This design was run with a modified .lib file in place of the original IHP SG13G2 PDK's. Gate delays, capacitances and power were changed (see the excerpt below), so these are not the results of the original IHP SG13G2. The PDK's .lef, .gds and wire RC files are unchanged.

$ cat config.mk
export PLATFORM = ihp-sg13g2
export DESIGN_NAME = seq_serializer
export DESIGN_NICKNAME = d
export VERILOG_FILES = /design/src/rtl/seq_serializer.sv
export SDC_FILE = /design/constraint.sdc
export NUM_CORES = 1
export LEC_CHECK = 0
export ABC_AREA = 1
export BUFFER_PORTS_ARGS = -buffer_cell sg13g2_buf_4
export CORE_AREA = 25 25 118 121
export CTS_BUF_LIST = sg13g2_buf_16
export DETAILED_ROUTE_END_ITERATION = 16
export DIE_AREA = 0 0 143 146
export HOLD_SLACK_MARGIN = 0.03
export LIB_FILES = /design/modified/sg13g2_stdcell_typ_1p20V_25C.lib
export PLACE_DENSITY = 0.66
export SYNTH_ARGS = -nofsm -noshare
export SYNTH_HDL_FRONTEND = slang
export SYNTH_SLANG_ARGS = --single-unit
$ cat constraint.sdc
create_clock -name clk -period 1.84 [get_ports clk]
set_input_delay 0.368 -clock clk [delete_from_list [all_inputs] [get_ports clk]]
set_output_delay 0.368 -clock clk [all_outputs]
set_load 0.02 [all_outputs]
$ cat src/rtl/seq_serializer.sv
// Serial pattern transmitter: captures a parallel pattern and length, then shifts it out MSB-first.
// Optional macro SEQ_SERIALIZER_PARITY_EN appends an even-parity bit after the pattern.
module seq_serializer #(
    parameter int WIDTH = 16,
    parameter int CNT_W = 5
) (
    input  logic             clk,
    input  logic             rst_n,
    input  logic             start,
    input  logic [WIDTH-1:0] data,
    input  logic [CNT_W-1:0] len,
    output logic             out,
    output logic             valid,
    output logic             busy,
    output logic             done,
    output logic [1:0]       state
);

    localparam logic [1:0] ST_IDLE  = 2'd0;
    localparam logic [1:0] ST_SHIFT = 2'd1;
    localparam logic [1:0] ST_DONE  = 2'd2;
`ifdef SEQ_SERIALIZER_PARITY_EN
    localparam logic [1:0] ST_PAR   = 2'd3;
`endif
    localparam logic [CNT_W-1:0] WIDTH_C = CNT_W'(WIDTH);

    logic [1:0]       state_r, state_s;
    logic [WIDTH-1:0] sreg_r, sreg_s;
    logic [CNT_W-1:0] cnt_r, cnt_s;
    logic [CNT_W-1:0] len_c_s;
    logic [WIDTH-1:0] aligned_s;
    logic             out_r, out_s;
    logic             valid_r, valid_s;
    logic             done_r, done_s;
    logic             busy_r;
`ifdef SEQ_SERIALIZER_PARITY_EN
    logic             par_r, par_s;

    // Bits above the used field are shifted out of the aligned word, so a plain XOR suffices.
    function automatic logic even_parity(input logic [WIDTH-1:0] v);
        return ^v;
    endfunction
`endif

    // Clamp the requested length and left-align the used field so the MSB sits at the top.
    always_comb begin
        if (len > WIDTH_C) begin
            len_c_s = WIDTH_C;
        end else begin
            len_c_s = len;
        end
        aligned_s = data << (WIDTH_C - len_c_s);
    end

    // State register.
    always_ff @(posedge clk or negedge rst_n) begin
        if (!rst_n) begin
            state_r <= ST_IDLE;
        end else begin
            state_r <= state_s;
        end
    end

    // Next-state logic.
    always_comb begin
        state_s = ST_IDLE;
        case (state_r)
            ST_IDLE: begin
                if (start) begin
                    state_s = (len_c_s == {CNT_W{1'b0}}) ? ST_DONE : ST_SHIFT;
                end else begin
                    state_s = ST_IDLE;
                end
            end
            ST_SHIFT: begin
                if (cnt_r == {CNT_W{1'b0}}) begin
`ifdef SEQ_SERIALIZER_PARITY_EN
                    state_s = ST_PAR;
`else
                    state_s = ST_DONE;
`endif
                end else begin
                    state_s = ST_SHIFT;
                end
            end
            ST_DONE: state_s = ST_IDLE;
`ifdef SEQ_SERIALIZER_PARITY_EN
            ST_PAR:  state_s = ST_DONE;
`endif
            default: state_s = ST_IDLE;
        endcase
    end

    // Next values of the datapath and the registered outputs.
    always_comb begin
        sreg_s  = sreg_r;
        cnt_s   = cnt_r;
        out_s   = 1'b0;
        valid_s = 1'b0;
        done_s  = 1'b0;
`ifdef SEQ_SERIALIZER_PARITY_EN
        par_s   = par_r;
`endif
        case (state_r)
            ST_IDLE: begin
                if (start) begin
                    sreg_s = aligned_s;
`ifdef SEQ_SERIALIZER_PARITY_EN
                    par_s  = even_parity(aligned_s);
`endif
                    if (len_c_s == {CNT_W{1'b0}}) begin
                        cnt_s  = {CNT_W{1'b0}};
                        done_s = 1'b1;
                    end else begin
                        cnt_s   = len_c_s - CNT_W'(1);
                        out_s   = aligned_s[WIDTH-1];
                        valid_s = 1'b1;
                    end
                end else begin
                    sreg_s = sreg_r;
                end
            end
            ST_SHIFT: begin
                // The counter holds the index of the bit on the line; it stops at zero.
                if (cnt_r != {CNT_W{1'b0}}) begin
                    sreg_s  = sreg_r << 1;
                    cnt_s   = cnt_r - CNT_W'(1);
                    out_s   = sreg_r[WIDTH-2];
                    valid_s = 1'b1;
                end else begin
`ifdef SEQ_SERIALIZER_PARITY_EN
                    out_s   = par_r;
                    valid_s = 1'b1;
`else
                    done_s  = 1'b1;
`endif
                end
            end
`ifdef SEQ_SERIALIZER_PARITY_EN
            ST_PAR:  done_s = 1'b1;
`endif
            ST_DONE: done_s = 1'b0;
            default: done_s = 1'b0;
        endcase
    end

    // Datapath and output registers.
    always_ff @(posedge clk or negedge rst_n) begin
        if (!rst_n) begin
            sreg_r  <= {WIDTH{1'b0}};
            cnt_r   <= {CNT_W{1'b0}};
            out_r   <= 1'b0;
            valid_r <= 1'b0;
            done_r  <= 1'b0;
            busy_r  <= 1'b0;
        end else begin
            sreg_r  <= sreg_s;
            cnt_r   <= cnt_s;
            out_r   <= out_s;
            valid_r <= valid_s;
            done_r  <= done_s;
            busy_r  <= (state_s != ST_IDLE);
        end
    end

`ifdef SEQ_SERIALIZER_PARITY_EN
    // Captured parity of the pattern being sent.
    always_ff @(posedge clk or negedge rst_n) begin
        if (!rst_n) begin
            par_r <= 1'b0;
        end else begin
            par_r <= par_s;
        end
    end
`endif

    assign out   = out_r;
    assign valid = valid_r;
    assign busy  = busy_r;
    assign done  = done_r;
    assign state = state_r;

endmodule

$ cat ihp-sg13g2_excerpts/config.mk
# Some lines of ihp-sg13g2/config.mk
# A value set with ?= is a default, which the design's own settings replace.
export DONT_USE_CELLS += \
sg13g2_lgcp_1 \
sg13g2_sighold \
sg13g2_slgcp_1 \
sg13g2_dfrbp_2
export CORE_MARGIN ?= 17.5
export PLACE_DENSITY ?= 0.65
export MIN_ROUTING_LAYER    ?= Metal2
export MAX_ROUTING_LAYER    ?= Metal5
$ cat ihp-sg13g2_excerpts/tech.lef
# Some lines of ihp-sg13g2/lef/sg13g2_tech.lef
LAYER Metal2
  TYPE ROUTING ;
  DIRECTION VERTICAL ;
  PITCH 0.48 ;
  WIDTH 0.20 ;
END Metal2
LAYER Metal3
  TYPE ROUTING ;
  DIRECTION HORIZONTAL ;
  PITCH 0.42 ;
  WIDTH 0.20 ;
END Metal3
LAYER Metal4
  TYPE ROUTING ;
  DIRECTION VERTICAL ;
  PITCH 0.48 ;
  WIDTH 0.20 ;
END Metal4
LAYER Metal5
  TYPE ROUTING ;
  DIRECTION HORIZONTAL ;
  PITCH 0.42 ;
  WIDTH 0.20 ;
END Metal5
# Some lines of ihp-sg13g2/lef/sg13g2_stdcell.lef
SITE CoreSite
  CLASS CORE ;
  SIZE 0.48 BY 3.78 ;
END CoreSite
$ cat ihp-sg13g2_excerpts/setRC.tcl
# Some lines of ihp-sg13g2/setRC.tcl
# kohm/um and pF/um, for estimates until the routed wires are extracted.
set_layer_rc -layer Metal2 -resistance 2.53519E-03 -capacitance 1.69121E-04
set_layer_rc -layer Metal3 -resistance 1.54329E-03 -capacitance 1.82832E-04
set_layer_rc -layer Metal4 -resistance 6.31424E-04 -capacitance 1.66454E-04
set_layer_rc -layer Metal5 -resistance 6.84051E-04 -capacitance 8.57431E-05
set_wire_rc -signal -resistance 2.07259E-03 -capacitance 1.73072E-04
set_wire_rc -clock -resistance 2.48603E-03 -capacitance 1.44812E-04
$ cat ihp-sg13g2_excerpts/modified/cells.lib
/* modified .lib: these are not the original PDK's values */
/* Excerpt of the modified library that the flow read. It holds, for a selection of cell families,
   the type with the most instances after synthesis (run 1). It also covers part of the worst setup
   path after synthesis (run 1). Some of that path's arcs have their delay table, with only the
   index points near the path's slews and loads. Where several tables fit an arc's edges, the
   slowest sets its delay; tables that set no delay on this path are left out. Further tables are
   examples, with their first few index points only. Everything else is left out. */
/* /design/modified/sg13g2_stdcell_typ_1p20V_25C.lib (modified) */
library (sg13g2_stdcell_typ_1p20V_25C) {
  delay_model : table_lookup;
  capacitive_load_unit (1,pf);
  leakage_power_unit : "1pW";
  time_unit : "1ns";
  voltage_unit : "1V";
  nom_voltage : 1.2;
  power_lut_template (POWER_7x7ds1) {
    variable_1 : input_transition_time;
    variable_2 : total_output_net_capacitance;
  }
  lu_table_template (TIMING_DELAY_7x7ds1) {
    variable_1 : input_net_transition;
    variable_2 : total_output_net_capacitance;
  }
  power_lut_template (passive_POWER_7x1ds1) {
    variable_1 : input_transition_time;
  }
  cell (sg13g2_a21oi_1) {
    area : 9.072;
    cell_leakage_power : 159.123;
    pin (Y) {
      direction : "output";
      function : "!((A1*A2)+B1)";
      timing () {
        related_pin : "A1";
        timing_sense : negative_unate;
        timing_type : combinational;
        cell_rise (TIMING_DELAY_7x7ds1) {
          index_1 ("0.0186, 0.0966, 0.174");
          index_2 ("0.001, 0.0234");
          values ( \
            "0.0450338, 0.171555", \
            "0.0697419, 0.202716", \
            "0.0832671, 0.228914" \
          );
        }
      }
      internal_power () {
        related_pin : "B1";
        rise_power (POWER_7x7ds1) {
          index_1 ("0.0186, 0.0966, 0.174");
          index_2 ("0.001, 0.0234, 0.039");
          values ( \
            "0.00130082, 0.00156036, 0.00153642", \
            "0.00126634, 0.00141601, 0.00144387", \
            "0.00135567, 0.0013716, 0.00140612" \
          );
        }
      }
    }
    pin (A1) {
      direction : "input";
      capacitance : 0.00418935;
    }
    pin (A2) {
      direction : "input";
      capacitance : 0.00423879;
    }
    pin (B1) {
      direction : "input";
      capacitance : 0.00400082;
    }
  }
  cell (sg13g2_and2_1) {
    area : 9.072;
    cell_leakage_power : 265.587;
    pin (X) {
      direction : "output";
      function : "(A*B)";
      timing () {
        related_pin : "A";
        timing_sense : positive_unate;
        timing_type : combinational;
        cell_rise (TIMING_DELAY_7x7ds1) {
          index_1 ("0.0186, 0.0966");
          index_2 ("0.001, 0.0234, 0.039");
          values ( \
            "0.0510491, 0.104013, 0.137664", \
            "0.0758351, 0.129549, 0.163141" \
          );
        }
      }
    }
    pin (A) {
      direction : "input";
      capacitance : 0.00312735;
    }
    pin (B) {
      direction : "input";
      capacitance : 0.00311943;
    }
  }
  cell (sg13g2_buf_1) {
    area : 7.2576;
    cell_leakage_power : 274.689;
    pin (X) {
      direction : "output";
      function : "A";
    }
    pin (A) {
      direction : "input";
      capacitance : 0.00242183;
    }
  }
  cell (sg13g2_buf_2) {
    area : 9.072;
    pin (X) {
      direction : "output";
      function : "A";
      timing () {
        related_pin : "A";
        timing_sense : positive_unate;
        timing_type : combinational;
        cell_rise (TIMING_DELAY_7x7ds1) {
          index_1 ("0.174, 0.3294");
          index_2 ("0.001, 0.0468");
          values ( \
            "0.104782, 0.169482", \
            "0.135985, 0.204448" \
          );
        }
      }
    }
    pin (A) {
      direction : "input";
      capacitance : 0.00280261;
    }
  }
  cell (sg13g2_dfrbpq_1) {
    area : 48.9888;
    cell_leakage_power : 1158.87;
    pin (Q) {
      direction : "output";
      function : "IQ";
      timing () {
        related_pin : "CLK";
        timing_sense : non_unate;
        timing_type : rising_edge;
        cell_rise (TIMING_DELAY_7x7ds1) {
          index_1 ("0.0186, 0.0966, 0.174");
          index_2 ("0.001, 0.0234");
          values ( \
            "0.146933, 0.208263", \
            "0.18225, 0.24412", \
            "0.206379, 0.268135" \
          );
        }
      }
    }
    pin (CLK) {
      direction : "input";
      capacitance : 0.00340671;
      internal_power () {
        rise_power (passive_POWER_7x1ds1) {
          index_1 ("0.0186, 0.0966, 0.174");
          values ( \
            "0.00773276, 0.00746235, 0.00748083" \
          );
        }
      }
    }
    pin (D) {
      direction : "input";
      capacitance : 0.00174613;
    }
    pin (RESET_B) {
      direction : "input";
      capacitance : 0.00625659;
    }
    ff (IQ,IQN) {
      clear : "RESET_B'";
      clocked_on : "CLK";
      next_state : "D";
    }
  }
  cell (sg13g2_inv_1) {
    area : 5.4432;
    cell_leakage_power : 119.076;
    pin (Y) {
      direction : "output";
      function : "!(A)";
      timing () {
        related_pin : "A";
        timing_sense : negative_unate;
        timing_type : combinational;
        cell_rise (TIMING_DELAY_7x7ds1) {
          index_1 ("0.0186, 0.0966, 0.174");
          index_2 ("0.001, 0.0234, 0.039");
          values ( \
            "0.0271454, 0.112064, 0.169141", \
            "0.0525801, 0.16814, 0.227491", \
            "0.0652863, 0.21256, 0.278833" \
          );
        }
      }
    }
    pin (A) {
      direction : "input";
      capacitance : 0.00309685;
    }
  }
  cell (sg13g2_mux2_1) {
    area : 18.144;
    cell_leakage_power : 468.044;
    pin (X) {
      direction : "output";
      function : "(!S*A0)+(S*A1)";
      timing () {
        related_pin : "S";
        timing_sense : negative_unate;
        timing_type : combinational;
        when : "(A0 * !A1)";
        cell_fall (TIMING_DELAY_7x7ds1) {
          index_1 ("0.0186, 0.0966");
          index_2 ("0.001, 0.0234, 0.039");
          values ( \
            "0.106727, 0.157607, 0.185424", \
            "0.132434, 0.183258, 0.211169" \
          );
        }
      }
    }
    pin (A0) {
      direction : "input";
      capacitance : 0.00269713;
    }
    pin (A1) {
      direction : "input";
      capacitance : 0.00279807;
    }
    pin (S) {
      direction : "input";
      capacitance : 0.0048988;
    }
  }
  cell (sg13g2_nand2_1) {
    area : 7.2576;
    cell_leakage_power : 174.678;
    pin (Y) {
      direction : "output";
      function : "!(A*B)";
      timing () {
        related_pin : "A";
        timing_sense : negative_unate;
        timing_type : combinational;
        cell_rise (TIMING_DELAY_7x7ds1) {
          index_1 ("0.0186, 0.0966, 0.174");
          index_2 ("0.001, 0.0234, 0.039");
          values ( \
            "0.0263529, 0.100758, 0.150911", \
            "0.0506985, 0.150235, 0.202178", \
            "0.062848, 0.189437, 0.247583" \
          );
        }
      }
      internal_power () {
        related_pin : "B";
        rise_power (POWER_7x7ds1) {
          index_1 ("0.0186, 0.0966");
          index_2 ("0.001, 0.0234, 0.039");
          values ( \
            "0.00163043, 0.00175375, 0.00173312", \
            "0.00150292, 0.00163996, 0.00164431" \
          );
        }
      }
    }
    pin (A) {
      direction : "input";
      capacitance : 0.00297251;
    }
    pin (B) {
      direction : "input";
      capacitance : 0.00306746;
    }
  }
  cell (sg13g2_nor2_1) {
    area : 7.2576;
    cell_leakage_power : 174.139;
    pin (Y) {
      direction : "output";
      function : "!(A+B)";
      timing () {
        related_pin : "A";
        timing_sense : negative_unate;
        timing_type : combinational;
        cell_rise (TIMING_DELAY_7x7ds1) {
          index_1 ("0.0186, 0.0966");
          index_2 ("0.001, 0.0234");
          values ( \
            "0.0578881, 0.238625", \
            "0.0905426, 0.281575" \
          );
        }
      }
    }
    pin (A) {
      direction : "input";
      capacitance : 0.00301027;
    }
    pin (B) {
      direction : "input";
      capacitance : 0.00288987;
    }
  }
  cell (sg13g2_o21ai_1) {
    area : 9.072;
    cell_leakage_power : 157.034;
    pin (Y) {
      direction : "output";
      function : "!((A1+A2)*B1)";
      timing () {
        related_pin : "A1";
        timing_sense : negative_unate;
        timing_type : combinational;
        cell_rise (TIMING_DELAY_7x7ds1) {
          index_1 ("0.0186, 0.0966");
          index_2 ("0.001, 0.0234");
          values ( \
            "0.0775361, 0.259407", \
            "0.110604, 0.296997" \
          );
        }
      }
    }
    pin (A1) {
      direction : "input";
      capacitance : 0.00316926;
    }
    pin (A2) {
      direction : "input";
      capacitance : 0.00314016;
    }
    pin (B1) {
      direction : "input";
      capacitance : 0.00301705;
    }
  }
  cell (sg13g2_xnor2_1) {
    area : 14.5152;
    cell_leakage_power : 235.668;
    pin (Y) {
      direction : "output";
      function : "!(A^B)";
      timing () {
        related_pin : "B";
        timing_sense : non_unate;
        timing_type : combinational;
        cell_rise (TIMING_DELAY_7x7ds1) {
          index_1 ("0.0966, 0.174, 0.3294");
          index_2 ("0.0234, 0.039");
          values ( \
            "0.211899, 0.300405", \
            "0.245487, 0.334943", \
            "0.304288, 0.402002" \
          );
        }
      }
    }
    pin (A) {
      direction : "input";
      capacitance : 0.00500339;
    }
    pin (B) {
      direction : "input";
      capacitance : 0.0045286;
    }
  }
}
The following results are with the modified .lib, not the original.
-- The excerpt's cells in the synthesized netlist (run 1)
- instances and area (cell ; count ; area (µm²)):
    nand2_1 ; 79 ; 573.4
    a21oi_1 ; 31 ; 281.2
    dfrbpq_1 ; 24 ; 1175.7
    inv_1 ; 23 ; 125.2
    o21ai_1 ; 14 ; 127.0
    nor2_1 ; 14 ; 101.6
    mux2_1 ; 12 ; 217.7
    and2_1 ; 9 ; 81.6
    buf_1 ; 9 ; 65.3
    buf_2 ; 6 ; 54.4
    xnor2_1 ; 1 ; 14.5
    other types (12) ; 51 ; 513.1
    all cells ; 273 ; 3330.9

-- Cell delays on the worst setup path before layout (run 1)
No wires, ideal clock.
- path type: input port to flip-flop
- input arrival: 0.3680 ns
- arc by arc (cell ; arc ; edges ; input transition (ns) ; load capacitance (pF) ; cell delay (ns) ; output arrival (ns)):
    o21ai_1 ; A1 to Y ; fall to rise ; 0.0000 ; 0.0178 ; 0.2056 ; 0.5736
    xnor2_1 ; B to Y ; rise to rise ; 0.2414 ; 0.0265 ; 0.2895 ; 0.8631
    buf_2 ; A to X ; rise to rise ; 0.2634 ; 0.0431 ; 0.1842 ; 1.0473
    mux2_1 ; S to X ; rise to fall ; 0.0894 ; 0.0072 ; 0.1440 ; 1.1913
    a21oi_1 ; A1 to Y ; fall to rise ; 0.0366 ; 0.0042 ; 0.0688 ; 1.2601
    a21oi_1 ; A1 to Y ; rise to fall ; 0.0647 ; 0.0018 ; 0.0578 ; 1.3179
- arrival: 1.3179 ns
- required time: 1.7232 ns
- setup slack: 0.4053 ns

The following results are with the modified .lib, not the original.
==> flow_metrics.env, run 1 <==
export IMPL_status="finished clean"
export IMPL_rsz0062_at_grt="false"
export IMPL_clock_tree_htree_level_count=2
export IMPL_cts_post_setup_buffers_inserted=0
export IMPL_tightest_slew_ps=340
export IMPL_buffer_ports_inserted=29
export IMPL_drive_above_1_share_pct=14.9
export IMPL_finalHoldViolations=0
export IMPL_first_global_vias=1922
export IMPL_syn_avg_cell_area_um2=12.2
export IMPL_clk_transition_reported_paths_ps=20
export IMPL_critical_path_peak_fanout=8
export IMPL_synth_distinct_cells=23
export IMPL_vias=1867
export IMPL_fin_crit_ps=1540
export IMPL_inserted_clock_buffers=5
export IMPL_setup_violations=0
export IMPL_drtAntennaViolNets=0
export IMPL_setup_worst_path_end_class="register"
export IMPL_end_of_flow_core_utilization_pct=46.4
export IMPL_clock_root_buffer="sg13g2_buf_16"
export IMPL_vdd_ir_drop_max_mv=6.00
export IMPL_cell_pwr_density_nw_per_um2=537
export IMPL_worst_hold_path_type="register to register"
export IMPL_cts_hold_repair_buffers=0
export IMPL_syn_nets=297
export IMPL_critPathMaxStageDelay_ps=180
export IMPL_synth_largest_area_cell="sg13g2_dfrbpq_1"
export IMPL_dr_wl_metal4_um=106
export IMPL_grt_overflow_total=0
export IMPL_netlist_top_cells_area="sg13g2_dfrbpq_1 35%, sg13g2_nand2_1 17%, sg13g2_a21oi_1 8.4%, sg13g2_mux2_1 6.5%, sg13g2_nand3_1 5.4%"
export IMPL_synth_cells=273
export IMPL_cp_cell_sequence="buf_4 > inv_1 > nor2_1 > inv_1 > nand2_1 > nand2b_1 > and2_1 > nor2_2 > buf_1 > nand3_1 > a21oi_1"
export IMPL_postRouteWirelength_um=6820
export IMPL_cts_sink_count=24
export IMPL_drv_fanout=0
export IMPL_drc=0
export IMPL_min_period_over_period_pct=83.7
export IMPL_dp_hpwl_um=5660
export IMPL_critPathTopFamily="simple AND/OR/NAND/NOR gates"
export IMPL_critPathArrivalTime_ps=1540
export IMPL_global_route_usage_total_pct=4.63
export IMPL_fin_setup_tns_ps=0
export IMPL_yosys_area_top_type_share_pct=35.3
export IMPL_post_synth_instance_area_um2=3330
export IMPL_timing_max_slew_rel_slack_pct=86.5
export IMPL_maxUsedRoutingLayer="Metal4"
export IMPL_antenna_violations_before_repair=0
export IMPL_yosys_warnings=1
export IMPL_drt_first_pass_iters=4
export IMPL_die_area_um2=20900
export IMPL_standard_cell_core_area_um2=8710
export IMPL_yosysMostFrequentCell="sg13g2_nand2_1"
export IMPL_detailedRoute_firstIterationViolations=118
export IMPL_worst_path_most_repeated_cell="sg13g2_inv_1"
export IMPL_metal3WireLength_um=3170
export IMPL_detail_route_wirelength_metal2_um=3550
export IMPL_setup_worst_path_start_class="input pin"
export IMPL_num_antenna_cells=0
export IMPL_post_synth_most_frequent_cells="79 x sg13g2_nand2_1, 31 x sg13g2_a21oi_1, 24 x sg13g2_dfrbpq_1, 23 x sg13g2_inv_1, 20 x sg13g2_nand3_1"
export IMPL_avgViaCountPerCell=5.91
export IMPL_die_width_um=143
export IMPL_cts_root_to_sink_buffers=2
export IMPL_final_ws_setup_ps=301
export IMPL_pre_cts_slack_ps=178
export IMPL_gp_congestion=0.491
export IMPL_path_buf_inv=4
export IMPL_tritoncts="done"
export IMPL_synthesis_to_layout_area_growth_pct=21.3
export IMPL_grt_start_max_net_pins=9
export IMPL_fp_dieH_um=146
export IMPL_worst_setup_path_type="input pin to register"
export IMPL_maxCapViolCount=0
export IMPL_tap_cells=0
export IMPL_rows=25
export IMPL_power_leakage_nw=547
export IMPL_synth_seq_cells=24
export IMPL_floorplan_io_pins=30
export IMPL_initial_core_util_pct=38.2
export IMPL_clock_skew_final_ps=0.990
export IMPL_detailed_route_wire_length_per_cell_um=21.6
export IMPL_grt_first_pass_wirelength_um=10900
export IMPL_crit_required_ps=1840
export IMPL_fill_cells=567
export IMPL_synth_flop_cell="sg13g2_dfrbpq_1"
export IMPL_worstSkewPairLatency_ps=120
export IMPL_fmax_mhz=650
export IMPL_post_cts_resize_count=0
export IMPL_critical_path_slowest_cell="sg13g2_buf_1"
export IMPL_finalNetCount=342
export IMPL_finalMaxSlewViolations=0
export IMPL_register_area_um2=1180
export IMPL_synth_seq_area_share_pct=35.3
export IMPL_multiInputGateArea_um2=1890
==> area by class of cell <==
type	count	area share [%]
Clock buffer	5	5.61
Sequential cell	24	29.1
Inverter	25	3.55
Multi-Input combinational cell	209	46.8
Timing Repair Buffer	53	14.9
==> cells by family (layout without fill, tap and decap cells) <==
kind of cell / count (synthesis) / count (layout) / synth area share [%]
flip-flops: 24 / 24 / 35.3
multiplexers: 12 / 12 / 6.54
AO/OA/AOI/OAI: 56 / 56 / 15.9
XOR/XNOR: 1 / 1 / 0.436
buffers and inverters: 40 / 83 / 7.90
AND/OR/NAND/NOR: 140 / 140 / 33.9
==> stage by stage <==
step                total power, W  hold WS [ps]  area (um^2)  instances
CTS                        0.00218           283         4040        316
global route               0.00235           296         4040        316
finish                     0.00217           280         4040        316
global placement           0.00173           280         3810        311
floorplan                  0.00147           267         3330        273
detailed placement         0.00175           278         3810        311
==> worst register-to-register path, stage delays in order, from the launching register on <==
cell and delay [ps]:
sg13g2_dfrbpq_1 170, sg13g2_nor2_2 130, sg13g2_nand2_1 160, sg13g2_nor2_2 130, sg13g2_nand2_2 120, sg13g2_nand2_1 90
sg13g2_nand2_1 260, sg13g2_buf_1 170, sg13g2_nand2_1 60, sg13g2_a21oi_1 40, sg13g2_a21oi_1 70
==> metal layers <==
layer / vias to the layer above / track usage, %
Metal3: 24 / 8.01
Metal4: 0 / 0
Metal2: 840 / 10.7
Metal1: 1003 / -
Metal5: - / 0
==> report_power, final <==
part	switching (W)	total [W]	internal (W)
registers	0.0000846	0.000834	0.000749
clock network	0.000169	0.000419	0.000249
logic	0.000646	0.000917	0.000270
==> sequential cells by signal, indices dropped and copies added, names as in the netlist <==
register / cells
out: 1
busy: 1
sreg_r: 15
cnt_r: 5
valid: 1
done: 1
==> path summary, 6_finish.rpt <==
| kind | start | end | slack [ps] | cells after the start |
|---|---|---|---|---|
| max | len[2] | sreg_r[5] | 300 | 11 |
| min | sreg_r[8] | sreg_r[8] | 280 | 1 |
| max reg2reg | cnt_r[0] | sreg_r[11] | 330 | 10 |
| min reg2reg | sreg_r[8] | sreg_r[8] | 280 | 1 |
| max in group asynchronous | rst_n | cnt_r[1] | 950 | 3 |
| min in group asynchronous | rst_n | cnt_r[4] | 440 | 1 |
==> placed cells by master, fill, tap and decap left out <==
cell type,count
sg13g2_nand3b_1,1
sg13g2_mux2_1,12
sg13g2_a21oi_1,31
sg13g2_buf_1,20
sg13g2_inv_4,1
sg13g2_o21ai_1,14
sg13g2_nand2b_1,4
sg13g2_nor2_2,4
sg13g2_nand4_1,3
sg13g2_a21o_1,1
sg13g2_buf_16,5
sg13g2_nand3_1,20
sg13g2_dfrbpq_1,24
sg13g2_and2_1,9
sg13g2_a22oi_1,10
sg13g2_nand2_2,3
sg13g2_xnor2_1,1
sg13g2_and3_1,2
sg13g2_nor2_1,14
sg13g2_inv_2,1
sg13g2_buf_4,29
sg13g2_nor3_1,1
sg13g2_nand2_1,79
sg13g2_buf_2,4
sg13g2_inv_1,23
Note: power is estimated with default switching activity, not from simulation.
==> run 2, diff against run 1 <==
--- a/config.mk
+++ b/config.mk
@@ -13,7 +13,7 @@
 export DIE_AREA = 0 0 143 146
 export HOLD_SLACK_MARGIN = 0.03
 export LIB_FILES = /design/modified/sg13g2_stdcell_typ_1p20V_25C.lib
-export PLACE_DENSITY = 0.66
+export PLACE_DENSITY = 0.68
 export SYNTH_ARGS = -nofsm -noshare
 export SYNTH_HDL_FRONTEND = slang
 export SYNTH_SLANG_ARGS = --single-unit
==> constraint.sdc (replaced) <==
create_clock -name clk -period 1.2 [get_ports clk]
set_input_delay 0.24 -clock clk [delete_from_list [all_inputs] [get_ports clk]]
set_output_delay 0.24 -clock clk [all_outputs]
set_load 0.02 [all_outputs]
The following results are with the modified .lib, not the original.
==> run 2 against run 1 <==
The run now ends with setup timing unresolved. Clock-buffer cell count unchanged. Non-clock buffer count is 77 higher. Clock power grew 54%. Design area increased by 26%. Highest routed layer unchanged.
==> flow_metrics.env, run 2 (synthesized netlist as in run 1, its figures left out) <==
export IMPL_status="finished with violations"
export IMPL_violations="setup timing"
export IMPL_startpoint="cnt_r[1]"
export IMPL_critPathArrivalTime_ps=1220
export IMPL_first_global_vias=2188
export IMPL_drv_fanout=0
export IMPL_standard_cell_core_area_um2=8710
export IMPL_fp_dieH_um=146
export IMPL_finalNetCount=419
export IMPL_setup_worst_path_end_class="register"
export IMPL_tritoncts="done"
export IMPL_rr_startpoint="cnt_r[1]"
export IMPL_drtAntennaViolNets=0
export IMPL_vias=2183
export IMPL_dpl_cell_area_um2=4290
export IMPL_detail_route_wirelength_metal2_um=4650
export IMPL_largest_register_ffs=15
export IMPL_hp_start="sreg_r[8]"
export IMPL_cts_sink_count=24
export IMPL_cts_root_to_sink_buffers=2
export IMPL_rsz0062_at_grt="true"
export IMPL_setup_worst_path_start_class="register"
export IMPL_global_route_usage_total_pct=5.35
export IMPL_dr_wl_metal4_um=294
export IMPL_avgViaCountPerCell=5.55
export IMPL_layout_top_registers="sreg_r x15, cnt_r x5"
export IMPL_tap_cells=0
export IMPL_clock_tree_htree_level_count=2
export IMPL_antenna_violations_before_repair=0
export IMPL_timing_max_slew_rel_slack_pct=90.9
export IMPL_detailed_route_wire_length_per_cell_um=21.3
export IMPL_clock_skew_final_ps=1.54
export IMPL_initial_core_util_pct=38.2
export IMPL_top_register="sreg_r"
export IMPL_end_of_flow_core_utilization_pct=58.4
export IMPL_timing_rr_end="sreg_r[5]"
export IMPL_drc=0
export IMPL_layout_cells_most_common="sg13g2_buf_1"
export IMPL_floorplan_io_pins=30
export IMPL_critical_path_peak_fanout=8
export IMPL_finalHoldViolations=0
export IMPL_die_area_um2=20900
export IMPL_gp_congestion=0.506
export IMPL_setup_violations=5
export IMPL_metal3WireLength_um=3420
export IMPL_min_period_over_period_pct=102
export IMPL_final_ws_setup_ps=-18.9
export IMPL_detailedRoute_firstIterationViolations=152
export IMPL_worst_setup_path_type="register to register"
export IMPL_fin_crit_ps=1220
export IMPL_grt_start_max_net_pins=9
export IMPL_whs_path_depth=1
export IMPL_drive_above_1_share_pct=27.7
export IMPL_inserted_clock_buffers=5
export IMPL_critPathCapture="sreg_r[5]"
export IMPL_final_cell_mix="70 x sg13g2_buf_1, 64 x sg13g2_nand2_1, 31 x sg13g2_buf_4"
export IMPL_cell_pwr_density_nw_per_um2=786
export IMPL_rows=25
export IMPL_grt_overflow_total=0
export IMPL_clock_root_buffer="sg13g2_buf_16"
export IMPL_worst_hold_path_type="register to register"
export IMPL_dp_hpwl_um=6240
export IMPL_num_antenna_cells=0
export IMPL_die_width_um=143
export IMPL_postRouteWirelength_um=8360
export IMPL_crit_required_ps=1200
export IMPL_tightest_slew_ps=229
export IMPL_report_power_total_w=0.00400
export IMPL_grt_first_pass_wirelength_um=12700
export IMPL_fmax_mhz=820
export IMPL_pre_cts_slack_ps=-245
export IMPL_fill_cells=477
export IMPL_drt_first_pass_iters=6
export IMPL_maxCapViolCount=0
export IMPL_final_area_um2=5090
export IMPL_buffer_ports_inserted=29
export IMPL_register_area_um2=1180
export IMPL_power_leakage_nw=499
export IMPL_vdd_ir_drop_max_mv=11.0
export IMPL_synthesis_to_layout_area_growth_pct=52.8
export IMPL_r2r_worst_path_cells=10
export IMPL_finalMaxSlewViolations=0
export IMPL_cts_hold_repair_buffers=0
export IMPL_setup_slack_reg_to_reg_ps=-20
export IMPL_clk_transition_reported_paths_ps=20
export IMPL_multiInputGateArea_um2=2010
export IMPL_fin_setup_tns_ps=-53.7
export IMPL_worstSkewPairLatency_ps=120
-- run 2: how the worst min path moves through the flow --
stage,to,slack [ps]
floorplan,sreg_r[8],270
global placement,sreg_r[8],280
detailed placement,sreg_r[8],280
CTS,sreg_r[8],290
global route,sreg_r[8],300
finish,sreg_r[8],280
-- run 2: timing repair --
action	4_1_cts	5_1_grt
pin swaps	5	30
gates resized for setup	6	54
setup buffers	12	16
hold endpoints to repair	0	0
endpoints found under the setup margin	19	21
-- run 2: worst max-delay path: stages, from the launching register on --
cell and delay [ps]:
sg13g2_dfrbpq_2 180, sg13g2_nor2_2 110, sg13g2_nand2_2 100, sg13g2_nor2_2 120, sg13g2_nand2_2 100, sg13g2_buf_2 90, sg13g2_a21oi_2 100, sg13g2_buf_8 110
sg13g2_buf_16 70, sg13g2_a21oi_1 40, sg13g2_a21oi_1 80
-- run 2: where the power goes --
part	switching (W)	total, W	internal, W
clock network	0.000261	0.000644	0.000383
logic	0.00127	0.00205	0.000780
registers	0.000151	0.00130	0.00115
total	0.00168	0.00400	0.00232
-- run 2: stage by stage --
| stage | hold WS (ps) | cells |
|---|---|---|
| final | 282 | 393 |
| after global routing | 299 | 393 |
| after CTS | 286 | 378 |
| after detailed placement | 280 | 361 |
| after global placement | 277 | 361 |
| after floorplan | 267 | 273 |
-- run 2: layout make-up --
type,count,area share [%]
clock buffers,5,4.46
flip-flops and latches,24,23.2
inverters,25,3.46
multi-input cells,209,39.5
repair buffers,130,29.4
-- run 2: per-layer routing --
layer   vias up  global-route usage [%]  share of wire, %
Metal2      964                    13.2                56
Metal3       59                    8.52                41
Metal4        0                   0.175               3.5
Metal5        -                       0                 0
Metal1     1160                       -                 -
==> run 3, diff against run 2 <==
--- a/config.mk
+++ b/config.mk
@@ -14,6 +14,8 @@
 export HOLD_SLACK_MARGIN = 0.03
 export LIB_FILES = /design/modified/sg13g2_stdcell_typ_1p20V_25C.lib
 export PLACE_DENSITY = 0.68
+export RECOVER_POWER = 25
+export SKIP_CTS_REPAIR_TIMING = 1
 export SYNTH_ARGS = -nofsm -noshare
 export SYNTH_HDL_FRONTEND = slang
 export SYNTH_SLANG_ARGS = --single-unit
The following results are with the modified .lib, not the original.
==> run 3 against run 2 <==
The flow still finishes with violations (setup timing). Largest cell class unchanged. Die area did not move. Routed wire length fell by 4.9%. Largest power group unchanged. Register-to-register slack about the same. Utilization fell by 2.1 points. Clock skew increased by 1.1 ps. Fmax down 0.98%.
==> flow_metrics.env, run 3 (synthesized netlist as in run 1, its figures left out) <==
export IMPL_global_route_usage_total_pct=5.19
export IMPL_top_register="sreg_r"
export IMPL_end_of_flow_core_utilization_pct=56.3
export IMPL_placedCellCount=361
export IMPL_detailed_route_wire_length_per_cell_um=20.8
export IMPL_whs_path_depth=1
export IMPL_dpl_cell_area_um2=4290
export IMPL_critPathArrivalTime_ps=1220
export IMPL_crit_required_ps=1190
export IMPL_clock_tree_htree_level_count=2
export IMPL_status="finished with violations"
export IMPL_fin_setup_tns_ps=-155
export IMPL_initial_core_util_pct=38.2
export IMPL_die_width_um=143
export IMPL_power_leakage_nw=505
export IMPL_largest_register_ffs=15
export IMPL_tightest_slew_ps=229
export IMPL_critical_path_slowest_cell="sg13g2_dfrbpq_2"
export IMPL_grt_start_max_net_pins=9
export IMPL_pre_cts_slack_ps=-245
export IMPL_fin_crit_ps=1230
export IMPL_final_cell_mix="69 x sg13g2_nand2_1, 63 x sg13g2_buf_1, 29 x sg13g2_buf_4"
export IMPL_critPathMaxStageDelay_ps=170
export IMPL_tap_cells=0
export IMPL_rsz0062_at_grt="true"
export IMPL_worst_setup_path_type="register to register"
export IMPL_final_cells=382
export IMPL_cp_num_cells=10
export IMPL_grt_overflow_total=0
export IMPL_critPathTopFamily="simple AND/OR/NAND/NOR gates"
export IMPL_finalMaxSlewViolations=0
export IMPL_worst_hold_path_type="register to register"
export IMPL_die_area_um2=20900
export IMPL_maxCapViolCount=0
export IMPL_violations="setup timing"
export IMPL_drtAntennaViolNets=0
export IMPL_finalNetCount=408
export IMPL_layout_cells_most_common="sg13g2_nand2_1"
export IMPL_cts_sink_count=24
export IMPL_vdd_ir_drop_max_mv=8.07
export IMPL_r2r_worst_path_cells=10
export IMPL_postRouteWirelength_um=7960
export IMPL_drv_fanout=0
export IMPL_clk_transition_reported_paths_ps=20
export IMPL_fp_dieH_um=146
export IMPL_setup_violations=8
export IMPL_critical_path_peak_fanout=8
export IMPL_drive_above_1_share_pct=25.7
export IMPL_standard_cell_core_area_um2=8710
export IMPL_final_area_um2=4900
export IMPL_path_buf_inv=3
export IMPL_clock_root_buffer="sg13g2_buf_16"
export IMPL_drc=0
export IMPL_timing_max_slew_rel_slack_pct=90.9
export IMPL_worstSkewPairLatency_ps=120
export IMPL_detailedRoute_firstIterationViolations=87
export IMPL_tritoncts="done"
export IMPL_final_ws_setup_ps=-31.0
export IMPL_fill_cells=500
export IMPL_avgViaCountPerCell=5.55
export IMPL_first_global_vias=2118
export IMPL_layout_top_registers="sreg_r x15, cnt_r x5"
export IMPL_buffer_ports_inserted=29
export IMPL_fmax_mhz=812
export IMPL_drt_first_pass_iters=4
export IMPL_setup_worst_path_end_class="register"
export IMPL_setup_worst_path_start_class="register"
export IMPL_clock_skew_final_ps=2.62
export IMPL_num_antenna_cells=0
export IMPL_gp_congestion=0.506
export IMPL_min_period_over_period_pct=103
export IMPL_cts_root_to_sink_buffers=2
export IMPL_inserted_clock_buffers=5
export IMPL_synthesis_to_layout_area_growth_pct=47.2
export IMPL_dp_hpwl_um=6240
export IMPL_grt_first_pass_wirelength_um=12300
export IMPL_rows=25
export IMPL_finalHoldViolations=0
export IMPL_antenna_violations_before_repair=0
export IMPL_floorplan_io_pins=30
export IMPL_cp_cell_sequence="nor2_2 > nand2_2 > nor2_2 > nand2_2 > buf_4 > a21oi_2 > buf_2 > buf_8 > o21ai_1 > o21ai_1"
export IMPL_vias=2122
export IMPL_cell_pwr_density_nw_per_um2=783
[run 3: final timing paths]
path,startpoint,slack [ps],endpoint
worst max-delay path,cnt_r[1],-30,cnt_r[2]
worst min-delay path,sreg_r[8],280,sreg_r[8]
worst max register to register,cnt_r[1],-30,cnt_r[2]
worst min register to register,sreg_r[8],280,sreg_r[8]
max in group asynchronous,rst_n,480,sreg_r[9]
min in group asynchronous,rst_n,440,cnt_r[0]
[run 3: layout make-up]
type	count	area (um^2)	area share, %
clock buffers	5	227	4.63
inverters	25	169	3.44
multi-input cells	209	1990	40.5
flip-flops and latches	24	1180	24.1
repair buffers	119	1340	27.4
[run 3: worst reg2reg max path: cells and delay by family, from the launching register on]
kind | cells | stage delay (ps)
AO/OA/AOI/OAI | 3 | 220
buffers and inverters | 3 | 260
flip-flops | 1 | 170
AND/OR/NAND/NOR | 4 | 450
[run 3: report_power, final]
group | internal (W) | total [W] | switching [W]
clock | 0.000383 | 0.000645 | 0.000262
combinational | 0.000699 | 0.00190 | 0.00120
sequential | 0.00115 | 0.00129 | 0.000138
[run 3: metal layers]
metal   track usage, %  routed length [um]  up-vias
Metal1               -                   -     1139
Metal2            12.8                4390      945
Metal3            8.40                3350       36
Metal4               0                 212        2
Metal5               0                   7        -
[run 3: per-stage QoR]
step	hold slack (ps)	power [W]
final	282	0.00384
after detailed placement	280	0.00289
after floorplan	267	0.00227
after CTS	286	0.00355
after global routing	299	0.00411
after global placement	277	0.00284
